[config.mk]
export PLATFORM = ihp-sg13g2
export DESIGN_NAME = counter_monitor_flat
export DESIGN_NICKNAME = d
export VERILOG_FILES = /design/src/rtl/counter_monitor_pkg.sv /design/src/rtl/counter_monitor_if.sv /design/src/rtl/counter_stall_timer.sv /design/src/rtl/counter_monitor.sv /design/src/flat_wrapper.sv
export SDC_FILE = /design/constraint.sdc
export NUM_CORES = 1
export LEC_CHECK = 0
export ABC_AREA = 1
export ABC_CLOCK_PERIOD_IN_PS = 1280
export BUFFER_PORTS_ARGS = -buffer_cell sg13g2_buf_2
export CAP_MARGIN = 10
export CORE_UTILIZATION = 50
export DETAILED_ROUTE_END_ITERATION = 16
export PLACE_DENSITY = 0.77
export SLEW_MARGIN = 40
export SYNTH_ARGS = -nofsm -noshare
export SYNTH_HDL_FRONTEND = slang
export SYNTH_HIERARCHICAL = 1
export SYNTH_SLANG_ARGS = --single-unit
[constraint.sdc]
create_clock -name clk -period 1.28 [get_ports clk]
set_input_delay 0.064 -clock clk [delete_from_list [all_inputs] [get_ports clk]]
set_output_delay 0.064 -clock clk [all_outputs]
set_load 0.02 [all_outputs]
[src/rtl/counter_monitor_pkg.sv]
// counter_monitor_pkg: shared definitions for the counter sequence monitor.
//   - state_t: FSM state encoding (IDLE, SYNC, LOCK)
//   - DEFAULT_STALL_LIMIT / DEFAULT_CNT_W: default parameter values
package counter_monitor_pkg;

  typedef enum logic [1:0] {
    IDLE = 2'd0,
    SYNC = 2'd1,
    LOCK = 2'd2
  } state_t;

  localparam int unsigned DEFAULT_STALL_LIMIT = 8;
  localparam int unsigned DEFAULT_CNT_W       = 8;

endpackage

[src/rtl/counter_monitor_if.sv]
// counter_monitor_if: monitored counter bus plus monitor status outputs.
//   counter, valid                             : driven by the counter side (master)
//   locked, err, err_cnt, wrap_cnt, stall      : driven by the monitor (slave)
interface counter_monitor_if #(
  parameter int unsigned WIDTH = 2,
  parameter int unsigned CNT_W = 8
);

  logic [WIDTH-1:0] counter;
  logic             valid;
  logic             locked;
  logic             err;
  logic [CNT_W-1:0] err_cnt;
  logic [CNT_W-1:0] wrap_cnt;
  logic             stall;

  modport master (
    output counter, valid,
    input  locked, err, err_cnt, wrap_cnt, stall
  );

  modport slave (
    input  counter, valid,
    output locked, err, err_cnt, wrap_cnt, stall
  );

endinterface

[src/rtl/counter_stall_timer.sv]
// counter_stall_timer: counts consecutive non-valid cycles while enabled.
//   clk, clear : clock, asynchronous active-high reset
//   enable     : monitor is in LOCK; timer is held at 0 otherwise
//   valid      : a sample this cycle restarts the count
//   expire     : high in the cycle that completes the STALL_LIMIT-th idle cycle
module counter_stall_timer #(
  parameter int unsigned STALL_LIMIT = 8
) (
  input  logic clk,
  input  logic clear,
  input  logic enable,
  input  logic valid,
  output logic expire
);

  localparam int unsigned TW = $clog2(STALL_LIMIT + 1);

  logic [TW-1:0] count_q, count_d;

  // count_q holds the number of already completed idle cycles, so the current
  // idle cycle is the last one when count_q reaches STALL_LIMIT-1.
  assign expire = enable && !valid && (count_q == TW'(STALL_LIMIT - 1));

  always_comb begin
    count_d = count_q + TW'(1);
    if (!enable || valid || expire) begin
      count_d = '0;
    end
  end

  always_ff @(posedge clk or posedge clear) begin
    if (clear) begin
      count_q <= '0;
    end else begin
      count_q <= count_d;
    end
  end

endmodule

[src/rtl/counter_monitor.sv]
// counter_monitor: in-design checker for a free-running binary counter bus.
// Locks onto the +1 sequence, pulses err on skipped/repeated values, counts
// errors (saturating) and max->0 wraps (modulo), and flags a stall when the
// bus goes unsampled for STALL_LIMIT cycles while locked.
//   clk, clear : clock, asynchronous active-high reset (highest priority)
//   bus        : counter_monitor_if slave (counter, valid in; status out)
// Optional feature: define COUNTER_MONITOR_CLEAR_TOLERANT_EN to accept an
// unexpected 0 while locked as an upstream counter clear (no error, stay locked).
module counter_monitor
  import counter_monitor_pkg::*;
#(
  parameter int unsigned WIDTH       = 2,
  parameter int unsigned STALL_LIMIT = DEFAULT_STALL_LIMIT,
  parameter int unsigned CNT_W       = DEFAULT_CNT_W
) (
  input logic              clk,
  input logic              clear,
  counter_monitor_if.slave bus
);

  state_t           state_q, state_d;
  logic [WIDTH-1:0] prev_q, prev_d;
  logic             err_q, err_d;
  logic [CNT_W-1:0] err_cnt_q, err_cnt_d;
  logic [CNT_W-1:0] wrap_cnt_q, wrap_cnt_d;
  logic             stall_q, stall_d;

  logic             expire;
  logic             in_seq;
  logic             is_wrap;
  logic             upstream_clear;

  assign in_seq  = bus.counter == (prev_q + WIDTH'(1));
  assign is_wrap = (prev_q == '1) && (bus.counter == '0);

`ifdef COUNTER_MONITOR_CLEAR_TOLERANT_EN
  assign upstream_clear = bus.counter == '0;
`else
  assign upstream_clear = 1'b0;
`endif

  counter_stall_timer #(
    .STALL_LIMIT(STALL_LIMIT)
  ) u_stall_timer (
    .clk   (clk),
    .clear (clear),
    .enable(state_q == LOCK),
    .valid (bus.valid),
    .expire(expire)
  );

  always_comb begin
    state_d    = state_q;
    prev_d     = prev_q;
    err_d      = 1'b0;
    err_cnt_d  = err_cnt_q;
    wrap_cnt_d = wrap_cnt_q;
    stall_d    = stall_q;

    // Every sample updates prev and ends a stall, whatever the state.
    if (bus.valid) begin
      prev_d  = bus.counter;
      stall_d = 1'b0;
    end

    unique case (state_q)
      IDLE: begin
        if (bus.valid) begin
          state_d = SYNC;
        end
      end
      SYNC: begin
        if (bus.valid && in_seq) begin
          state_d = LOCK;
        end
      end
      LOCK: begin
        if (expire) begin
          state_d = IDLE;
          stall_d = 1'b1;
        end else if (bus.valid) begin
          if (in_seq) begin
            if (is_wrap) begin
              wrap_cnt_d = wrap_cnt_q + CNT_W'(1);
            end
          end else if (!upstream_clear) begin
            // A repeat (counter == prev) lands here too.
            err_d   = 1'b1;
            state_d = SYNC;
            if (err_cnt_q != '1) begin
              err_cnt_d = err_cnt_q + CNT_W'(1);
            end
          end
        end
      end
      default: state_d = IDLE;
    endcase
  end

  always_ff @(posedge clk or posedge clear) begin
    if (clear) begin
      state_q    <= IDLE;
      prev_q     <= '0;
      err_q      <= 1'b0;
      err_cnt_q  <= '0;
      wrap_cnt_q <= '0;
      stall_q    <= 1'b0;
    end else begin
      state_q    <= state_d;
      prev_q     <= prev_d;
      err_q      <= err_d;
      err_cnt_q  <= err_cnt_d;
      wrap_cnt_q <= wrap_cnt_d;
      stall_q    <= stall_d;
    end
  end

  assign bus.locked   = state_q == LOCK;
  assign bus.err      = err_q;
  assign bus.err_cnt  = err_cnt_q;
  assign bus.wrap_cnt = wrap_cnt_q;
  assign bus.stall    = stall_q;

endmodule
[src/flat_wrapper.sv]
// flat-port wrapper written by rule: the top's interface ports become plain ports
module counter_monitor_flat import counter_monitor_pkg::*;
#(
  parameter int unsigned WIDTH       = 2,
  parameter int unsigned STALL_LIMIT = DEFAULT_STALL_LIMIT,
  parameter int unsigned CNT_W       = DEFAULT_CNT_W
)
  (clk, clear, bus_counter, bus_valid, bus_locked, bus_err, bus_err_cnt, bus_wrap_cnt, bus_stall);
  counter_monitor_if #(.WIDTH(WIDTH), .CNT_W(CNT_W)) bus_i ();
  input logic clk;
  input logic clear;
  input wire logic [$bits(bus_i.counter)-1:0] bus_counter;
  input wire logic [$bits(bus_i.valid)-1:0] bus_valid;
  output wire logic [$bits(bus_i.locked)-1:0] bus_locked;
  output wire logic [$bits(bus_i.err)-1:0] bus_err;
  output wire logic [$bits(bus_i.err_cnt)-1:0] bus_err_cnt;
  output wire logic [$bits(bus_i.wrap_cnt)-1:0] bus_wrap_cnt;
  output wire logic [$bits(bus_i.stall)-1:0] bus_stall;
  assign bus_i.counter = bus_counter;
  assign bus_i.valid = bus_valid;
  assign bus_locked = bus_i.locked;
  assign bus_err = bus_i.err;
  assign bus_err_cnt = bus_i.err_cnt;
  assign bus_wrap_cnt = bus_i.wrap_cnt;
  assign bus_stall = bus_i.stall;
  counter_monitor #(.WIDTH(WIDTH), .STALL_LIMIT(STALL_LIMIT), .CNT_W(CNT_W)) u_core (.clk(clk), .clear(clear), .bus(bus_i));
endmodule
==> results of run 1 <==
-- metal layers --
layer   track usage, %  part of all wire [%]  vias to the layer above
Metal5               0                     0                        -
Metal3            7.91                    39                       34
Metal4               0                   4.1                        0
Metal1               -                     -                      561
Metal2            14.6                    57                      459
-- layout make-up --
class                      count  share of cell area, %
clock inverter                 2                  0.405
sequential                    26                   47.4
timing repair buffer          36                   11.5
multi-input combinational     99                   35.1
clock buffer                   5                   1.69
inverter                      18                   3.85
-- critical path, stage by stage (launching register included) --
cell	delay (ns)
dfrbpq_2	0.21
inv_2	0.04
nor2_2	0.04
nand2b_2	0.05
nor3_2	0.05
inv_2	0.04
nand3_1	0.09
buf_2	0.10
nor3_2	0.14
buf_2	0.12
nand2b_1	0.08
xnor2_1	0.10
-- cells in the mapped netlist, types with 2 or more instances --
cell | n | area share, %
inv_1 | 18 | 4.2
nand2_1 | 31 | 9.7
nand2b_1 | 6 | 2.4
nor3_2 | 4 | 2.8
xor2_1 | 3 | 1.9
a21oi_1 | 4 | 1.6
o21ai_1 | 6 | 2.4
nand3_1 | 14 | 5.5
nor2b_1 | 6 | 2.4
dfrbpq_1 | 26 | 55
xnor2_1 | 8 | 5.0
nor3_1 | 2 | 0.78
nor2_1 | 6 | 1.9
nand2_2 | 2 | 0.94
-- metrics by stage --
stage	power, W	area [um2]	utilization, %
global placement	0.00163	2590	59.5
detailed placement	0.00165	2590	59.5
finish	0.00189	2690	61.8
global route	0.00198	2690	61.8
CTS	0.00189	2650	60.8
floorplan	0.00153	2320	-
-- repair_timing --
| item | in CTS | in global routing |
|---|---|---|
| gates resized for setup | 0 | 8 |
| endpoints found under the setup margin | 0 | 15 |
| setup buffers | 0 | 4 |
-- state kept, by name (all words and copies together) (netlist names) --
| name | count |
|---|---|
| u_core/state_q | 2 |
| u_core/bus.stall | 1 |
| u_core/bus.wrap_cnt | 8 |
| u_core/bus.err | 1 |
| u_core/prev_q | 2 |
| u_core/bus.err_cnt | 8 |
| u_core/u_stall_timer/count_q | 4 |
-- cells by family (layout without fill, tap and decap cells) --
| logic type | Yosys count | count (layout) | share of synthesized area (%) |
|---|---|---|---|
| compound gates | 11 | 11 | 4.39 |
| xor+xnor | 11 | 11 | 6.90 |
| buf+inv | 18 | 61 | 4.23 |
| flops | 26 | 26 | 55.0 |
| simple gates | 77 | 77 | 29.5 |
-- power groups by stage --
stage          logic [W]  clock network (W)  registers, W
2_1_floorplan   0.000208                  0       0.00132
3_3_place_gp    0.000336                  0       0.00130
3_5_place_dp    0.000348                  0       0.00130
4_1_cts         0.000353           0.000255       0.00128
5_1_grt         0.000407           0.000287       0.00129
6_report        0.000357           0.000247       0.00128
-- worst max-delay path by stage --
| stage | end | cells after the start | slack, ns |
|---|---|---|---|
| global placement | u_core/bus.wrap_cnt[7]$_DFFE_PP0P_ | 8 | 0.13 |
| CTS | u_core/bus.wrap_cnt[3]$_DFFE_PP0P_ | 11 | 0.07 |
| detailed placement | u_core/bus.wrap_cnt[7]$_DFFE_PP0P_ | 10 | 0.08 |
| finish | u_core/bus.wrap_cnt[5]$_DFFE_PP0P_ | 11 | 0.11 |
| floorplan | u_core/bus.err_cnt[0]$_DFFE_PP0P_ | 11 | 0.08 |
| global route | u_core/bus.wrap_cnt[5]$_DFFE_PP0P_ | 11 | 0.001 |
==> reports/results.ini, run 1 <==
[hold_path]
hp-class=input port to flip-flop
min_path_cells=3
min_to=u_core/prev_q[0]$_DFFE_PP0P_
min_from=bus_counter[0]

[power]
pwr-share-comb_pct=18.9
p_seq_share_pct=68.0
switching_share_pct=23.2
clock_power_share_pct=13.1
p_leak_nw=113
ir_worst_vdd_v=0.00746
p_switching_w=0.000437
p_int_w=0.00145
p_per_area_mw_per_mm2=702

[routing]
wirelength_mm=3.86
wl_metal2_mm=2.19
wl_metal3_mm=1.51
first_pass_iters=4
wl_metal4_um=157
vias_per_cell=5.67
drc=0
wire_per_inst_um=20.7
drtAntennaViolNets=0
vias=1054
drt_iter0_drc=50

[setup_path]
r2r_cells=11
critical_path.max_fanout=4
r2r_start=u_core/state_q[1]$_DFFE_PP0P_
r2r_setup_slack_ns=0.11
crit_required_ns=1.38
rr_endpoint=u_core/bus.wrap_cnt[5]$_DFFE_PP0P_
crit_path_end_kind=flip-flop
critPathLaunchType=flip-flop
cp.arrival_ns=1.28
critical_path_class=flip-flop to flip-flop
crit_start=u_core/state_q[1]$_DFFE_PP0P_

[global_routing]
grt_pass1_vias=1037
grt_overflow_total=0
grt_max_degree=9
grt_util_all_layers_pct=5.40
antenna_found_initial=0
grt_pass1_wl_mm=6.23

[placement]
dp_hpwl_mm=2.93
finalWeightedCongestion=0.458
numPortBuffers=23
place_ws_ns=0.0847
place_inst=175

[clocking]
cts_tree=done
cts_max_path_buffers=2
ctsHtreeMaxLevel=2
cts_buffers=5
path_clk_slew_ns=0.08
clk_latency_ns=0.21
clkSinkCount=26
postCtsHoldBufs=0
cts_root_buffer=buf_2

[final_layout]
seqCellArea_mm2=0.00128
final_cell_mix=32 x buf_2, 31 x nand2_1, 25 x dfrbpq_1
nFillCells=244
multiInputGateArea_um2=943
diodes=0
final_cells=186
nNetsFinal=191
drive_gt1_share_pct=24.2
final_common_cell=buf_2
area_delta_synth_final_pct=16.1

[sta]
worst_clock_skew_ns=0.00718
worst_pin_slew_ns=0.238
drv_fanout=0
clock.fmax_ghz=0.851
slew_viol_final=0
rsz0062_at_grt=false
hold_ws_ns=0.0210
setup_violations=0
maxSlewHeadroom_pct=90.5
min_period_ns=1.17
setup_slack_ns=0.105
timing.final.crit_share_pct=91.8
tns_ns=0
hold_viol_final=0

[floorplanning]
die_w_um=103
taps=0
rows=17
dieArea_mm2=0.0106
io_pins=24
start_util_pct=53.2
coreArea_mm2=0.00435
die_h_um=103

[logic_synthesis]
ys_seq_elements=26
postSynthCellCount=143
synth_ff_type=dfrbpq_1
seq_area_frac_synth_pct=55.0
yosysWarningCount=5
syn_area_per_cell_um2=16.2
synth_nets=148
syn_area_mm2=0.00232
ys_types=21

[status]
outcome=complete, no violations

[run]
cap_violations=0

No activity file was read; power rests on OpenSTA's default activity.
==> run 2, diff against run 1 <==
--- a/config.mk
+++ b/config.mk
@@ -9,9 +9,9 @@
 export ABC_CLOCK_PERIOD_IN_PS = 1280
 export BUFFER_PORTS_ARGS = -buffer_cell sg13g2_buf_2
 export CAP_MARGIN = 10
-export CORE_UTILIZATION = 50
+export CORE_UTILIZATION = 30
 export DETAILED_ROUTE_END_ITERATION = 16
-export PLACE_DENSITY = 0.77
+export PLACE_DENSITY = 0.51
 export SLEW_MARGIN = 40
 export SYNTH_ARGS = -nofsm -noshare
 export SYNTH_HDL_FRONTEND = slang
==> constraint.sdc (replaced) <==
create_clock -name clk -period 1.28 [get_ports clk]
set_input_delay 0.064 -clock clk [delete_from_list [all_inputs] [get_ports clk]]
set_output_delay 0.064 -clock clk [all_outputs]
set_load 0.05 [all_outputs]
==> run 2 against run 1 <==
Via count is 0.38% lower; sequential power hardly changed; cell area is 1.1% higher; setup slack worse by 0.011 ns; clock skew is 0.00064 ns lower; combinational power is 23% higher; global-route usage is 1.6 points lower; maximum frequency is 0.94% lower; largest cell class unchanged.
==> reports/results.ini, run 2 (same netlist as run 1, synthesis figures left out) <==
[final_layout]
final_cell_mix=31 x nand2_1, 23 x buf_2, 23 x dfrbpq_1
final_cells=186
drive_gt1_share_pct=23.7
multiInputGateArea_um2=949
final_common_cell=nand2_1
diodes=0
final_core_util_pct=37.4
nNetsFinal=190
nFillCells=476
area_delta_synth_final_pct=17.4
seqCellArea_mm2=0.00128

[setup_path]
cp.arrival_ns=1.27
rr_endpoint=u_core/bus.err_cnt[6]$_DFFE_PP0P_
crit_path_end_kind=flip-flop
r2r_start=u_core/state_q[1]$_DFFE_PP0P_
slowest_delay_ns=0.20
critPathLaunchType=flip-flop
path_cells=inv_2, nor2_2, nand2b_2, nor3_2, inv_2, nand3_1, nand2b_2, inv_2, buf_1, a21oi_1, nor2_1
r2r_cells=11
critical_path_class=flip-flop to flip-flop
critical_path.max_fanout=6
crit_required_ns=1.37
cp_top_family=simple AND/OR/NAND/NOR gates
path_common_cell=inv_2
critPathSlowestCell=dfrbpq_2
cp_num_buf_inv=4
r2r_setup_slack_ns=0.09

[routing]
vias_per_cell=5.65
drc=0
vias=1050
drt_iter0_drc=55
first_pass_iters=4
top_layer_used=Metal4
wl_metal3_mm=1.73
drtAntennaViolNets=0
wirelength_mm=3.97
wire_per_inst_um=21.3
wl_metal2_mm=2.13
wl_metal4_um=111

[clocking]
cts_tree=done
clk_latency_ns=0.20
ctsHtreeMaxLevel=2
cts_max_path_buffers=2
path_clk_slew_ns=0.05
clkSinkCount=26
cts_buffers=5
cts_root_buffer=buf_4

[placement]
dp_hpwl_mm=3.00
finalWeightedCongestion=0.467
place_ws_ns=0.0665
numPortBuffers=23
place_inst=174

[hold_path]
min_from=bus_counter[0]
min_to=u_core/prev_q[0]$_DFFE_PP0P_
min_path_cells=3
hp-class=input port to flip-flop

[power]
power_w=0.00207
p_leak_nw=290
ir_worst_vdd_v=0.00427
p_per_area_mw_per_mm2=763

[sta]
setup_violations=0
min_period_ns=1.19
timing.final.crit_share_pct=92.6
drv_fanout=0
setup_slack_ns=0.0941
clock.fmax_ghz=0.843
worst_clock_skew_ns=0.00654
maxSlewHeadroom_pct=90.6
tns_ns=0
worst_pin_slew_ns=0.236
hold_viol_final=0
slew_viol_final=0

[global_routing]
grt_pass1_vias=1033
grt_overflow_total=0
grt_max_degree=9
grt_pass1_wl_mm=6.34
grt_util_all_layers_pct=3.79
antenna_found_initial=0

[floorplanning]
die_h_um=123
io_pins=24
start_util_pct=31.9
dieArea_mm2=0.0151
coreArea_mm2=0.00726
die_w_um=123
taps=0
rows=22

[run]
cap_violations=0

[status]
outcome=complete, no violations

==> run 2: cell types whose count changed in the layout (fill, tap and decap cells not counted) <==
cell,delta
buf_1,+4
buf_4,+5
nand2b_2,+1
dfrbpq_1,-2
nand2b_1,-1
buf_2,-9
dfrbpq_2,+2
==> run 2: metrics by stage <==
| step | cell area (um2) | hold WS, ns |
|---|---|---|
| floorplan | 2320 | 0.140 |
| global placement | 2590 | 0.241 |
| detailed placement | 2590 | 0.242 |
| CTS | 2680 | 0.0272 |
| global route | 2720 | 0.0219 |
| finish | 2720 | 0.0321 |
==> run 2: how the worst max path moves through the flow <==
stage / start / end / slack (ns) / cells past startpoint
2_1_floorplan: u_core/bus.err_cnt[2]$_DFFE_PP0P_ / u_core/bus.err_cnt[3]$_DFFE_PP0P_ / 0.00003 / 6
3_3_place_gp: u_core/state_q[1]$_DFFE_PP0P_ / u_core/bus.err_cnt[6]$_DFFE_PP0P_ / 0.11 / 11
3_5_place_dp: u_core/state_q[1]$_DFFE_PP0P_ / u_core/bus.err_cnt[6]$_DFFE_PP0P_ / 0.07 / 11
4_1_cts: u_core/state_q[1]$_DFFE_PP0P_ / u_core/bus.err_cnt[6]$_DFFE_PP0P_ / 0.05 / 11
5_1_grt: u_core/state_q[1]$_DFFE_PP0P_ / u_core/bus.wrap_cnt[7]$_DFFE_PP0P_ / -0.01 / 9
6_report: u_core/state_q[1]$_DFFE_PP0P_ / u_core/bus.err_cnt[6]$_DFFE_PP0P_ / 0.09 / 11
==> run 2: routing by layer <==
| layer | vias to the layer above | GRT usage [%] |
|---|---|---|
| Metal5 | - | 0 |
| Metal4 | 0 | 0 |
| Metal3 | 18 | 5.94 |
| Metal2 | 467 | 9.71 |
| Metal1 | 565 | - |
==> run 2: report_power, final <==
part | total (W) | internal [W] | switching, W
registers | 0.00129 | 0.00123 | 0.0000633
clock network | 0.000342 | 0.000158 | 0.000183
logic | 0.000439 | 0.000154 | 0.000286
==> run 2: what timing repair did <==
| item | 4_1_cts | 5_1_grt |
|---|---|---|
| setup endpoints to repair | 0 | 5 |
| setup buffers | 0 | 4 |
| resized for setup | 0 | 2 |
| hold buffers | 0 | 0 |
==> run 2: layout make-up <==
class | count | share of cell area [%]
inverter | 18 | 3.81
sequential | 26 | 47.1
clock buffer | 6 | 2.94
timing repair buffer | 35 | 10.9
multi-input combinational | 99 | 34.9
clock inverter | 2 | 0.401
==> run 2: worst reg2reg max path, delay by kind of cell, from the launching register on <==
| family | cells | stage delay [ns] |
|---|---|---|
| AOI/OAI and AO/OA | 1 | 0.08 |
| DFF | 1 | 0.20 |
| buffers and inverters | 4 | 0.27 |
| and+or+nand+nor | 6 | 0.54 |
==> run 3, diff against run 2 <==
--- a/config.mk
+++ b/config.mk
@@ -5,14 +5,13 @@
 export SDC_FILE = /design/constraint.sdc
 export NUM_CORES = 1
 export LEC_CHECK = 0
-export ABC_AREA = 1
 export ABC_CLOCK_PERIOD_IN_PS = 1280
 export BUFFER_PORTS_ARGS = -buffer_cell sg13g2_buf_2
 export CAP_MARGIN = 10
 export CORE_UTILIZATION = 30
 export DETAILED_ROUTE_END_ITERATION = 16
-export PLACE_DENSITY = 0.51
-export SLEW_MARGIN = 40
+export PLACE_DENSITY = 0.52
+export SLEW_MARGIN = 15
 export SYNTH_ARGS = -nofsm -noshare
 export SYNTH_HDL_FRONTEND = slang
 export SYNTH_HIERARCHICAL = 1
==> run 3 against run 2 <==
First-iteration DRC count shrank 16%; clock skew shrank 0.0024 ns; global-route usage shrank 0.15 points; clock-buffer cell count is 1 lower; critical endpoint is now u_core/bus.wrap_cnt[5]$_DFFE_PP0P_; largest power group unchanged.
==> reports/results.ini, run 3 <==
[floorplanning]
dieArea_mm2=0.0147
coreArea_mm2=0.00711
die_h_um=121
rows=22
die_w_um=121
io_pins=24
taps=0
start_util_pct=31.3

[sta]
worst_pin_slew_ns=0.216
timing.final.crit_share_pct=91.9
hold_viol_final=0
setup_slack_ns=0.104
worst_clock_skew_ns=0.00416
tns_ns=0
rsz0062_at_grt=false
maxSlewHeadroom_pct=91.4
clock.fmax_ghz=0.850
min_period_ns=1.18
drv_fanout=0
setup_violations=0
slew_viol_final=0

[global_routing]
grt_util_all_layers_pct=3.64
grt_overflow_total=0
grt_pass1_wl_mm=5.85
antenna_found_initial=0
grt_pass1_vias=928
grt_max_degree=9

[power]
p_per_area_mw_per_mm2=698
p_leak_nw=294
ir_worst_vdd_v=0.00448

[clocking]
cts_tree=done
path_clk_slew_ns=0.05
clkSinkCount=26
ctsHtreeMaxLevel=2
clk_latency_ns=0.19
cts_max_path_buffers=2
cts_buffers=5
cts_root_buffer=buf_4

[final_layout]
area_delta_synth_final_pct=14.0
final_common_cell=dfrbpq_1
final_cell_mix=26 x dfrbpq_1, 23 x buf_2, 10 x inv_1, 10 x xnor2_1, 8 x nand2_1
diodes=0
fin_area_mm2=0.00253
multiInputGateArea_um2=875
nFillCells=467
nNetsFinal=150
final_cells=145
seqCellArea_mm2=0.00127
drive_gt1_share_pct=27.6

[placement]
dpl_cell_area_mm2=0.00245
finalWeightedCongestion=0.456
numPortBuffers=23
place_ws_ns=0.0896
place_inst=138
dp_hpwl_mm=2.81

[setup_path]
r2r_start=u_core/state_q[1]$_DFFE_PP0P_
slowest_delay_ns=0.28
cp_num_buf_inv=0
crit_start=u_core/state_q[1]$_DFFE_PP0P_
path_cells=nor2b_2, nand2_2, nor3_2, nor2b_1, and4_2, nand4_1, xnor2_1
critPathLaunchType=flip-flop
cp_top_family=simple AND/OR/NAND/NOR gates
crit_required_ns=1.36
crit_path_end_kind=flip-flop
cp.arrival_ns=1.25
critPathSlowestCell=and4_2
critical_path_class=flip-flop to flip-flop
critical_path.max_fanout=8

[logic_synthesis]
seq_area_frac_synth_pct=57.3
synth_area_leader_cell=dfrbpq_1
postSynthCellCount=111
ys_types=27
yosysWarningCount=5
syn_area_mm2=0.00222
ys_seq_elements=26
synth_nets=116
synth_ff_type=dfrbpq_1
synth_top_area_share_pct=57.3
synth_common_cells=26 x dfrbpq_1, 10 x xnor2_1, 8 x inv_1, 8 x nand2_1, 7 x nand3_1
yosys-top-cells-area=dfrbpq_1 57%, xnor2_1 6.5%, mux2_1 3.3%
syn_area_per_cell_um2=20.0
synth_most_common_cell=dfrbpq_1

[routing]
vias_per_cell=6.04
first_pass_iters=4
wirelength_mm=3.61
wl_metal3_mm=1.46
wire_per_inst_um=24.9
drc=0
drt_iter0_drc=46
wl_metal2_mm=2.12
drtAntennaViolNets=0
vias=876
wl_metal4_um=28

[run]
cap_violations=0

[hold_path]
hp-class=input port to flip-flop
min_from=bus_counter[0]

[status]
outcome=complete, no violations

## run 3: layer usage
metal | up-vias | share of wire, % | global-route usage, %
Metal3 | 11 | 40 | 5.39
Metal1 | 469 | - | -
Metal5 | - | 0 | 0
Metal2 | 396 | 59 | 9.67
Metal4 | 0 | 0.78 | 0
## run 3: path summary, 6_finish.rpt
path                       cells past startpoint  slack (ns)                                         to
max                                            7        0.10         u_core/bus.wrap_cnt[5]$_DFFE_PP0P_
min                                            2        0.07               u_core/prev_q[0]$_DFFE_PP0P_
max reg2reg                                    7        0.10         u_core/bus.wrap_cnt[5]$_DFFE_PP0P_
min reg2reg                                    1        0.28         u_core/bus.wrap_cnt[7]$_DFFE_PP0P_
max in group asynchronous                      3        0.83         u_core/bus.wrap_cnt[1]$_DFFE_PP0P_
min in group asynchronous                      2        0.15  u_core/u_stall_timer/count_q[3]$_DFF_PP0_
## run 3: where the power goes
part / switching [W] / internal (W)
registers: 0.0000501 / 0.00118
logic: 0.000142 / 0.0000764
clock network: 0.000172 / 0.000149
## run 3: what timing repair did
item,in CTS,in global routing
hold buffers,0,0
endpoints found under the setup margin,0,1
gates resized for setup,0,1
setup buffers,0,0
## run 3: through the flow
step	hold WS, ns	util, %	total power (W)
final	0.0739	35.7	0.00177
after global routing	0.0637	35.7	0.00184
after CTS	0.0657	35.6	0.00179
after detailed placement	0.271	34.5	0.00147
after global placement	0.268	34.5	0.00146
after floorplan	0.188	-	0.00140
## run 3: cell families after synthesis
group                  synth area share [%]
AO/OA/AOI/OAI                          3.26
XOR/XNOR                               9.80
flip-flops                             57.3
AND/OR/NAND/NOR                        20.8
multiplexers                           5.06
buffers and inverters                  3.76
## run 3: worst register-to-register path, stage by stage (launching register included)
cell	delay [ns]
dfrbpq_1	0.21
nor2b_2	0.10
nand2_2	0.06
nor3_2	0.05
nor2b_1	0.11
and4_2	0.28
nand4_1	0.15
xnor2_1	0.11
## run 3: cell type report
| class | count | area share, % |
|---|---|---|
| sequential | 26 | 50.3 |
| clock buffer | 5 | 2.86 |
| multi-input combinational | 74 | 34.5 |
| inverter | 9 | 2.00 |
| timing repair buffer | 29 | 9.95 |
| clock inverter | 2 | 0.429 |
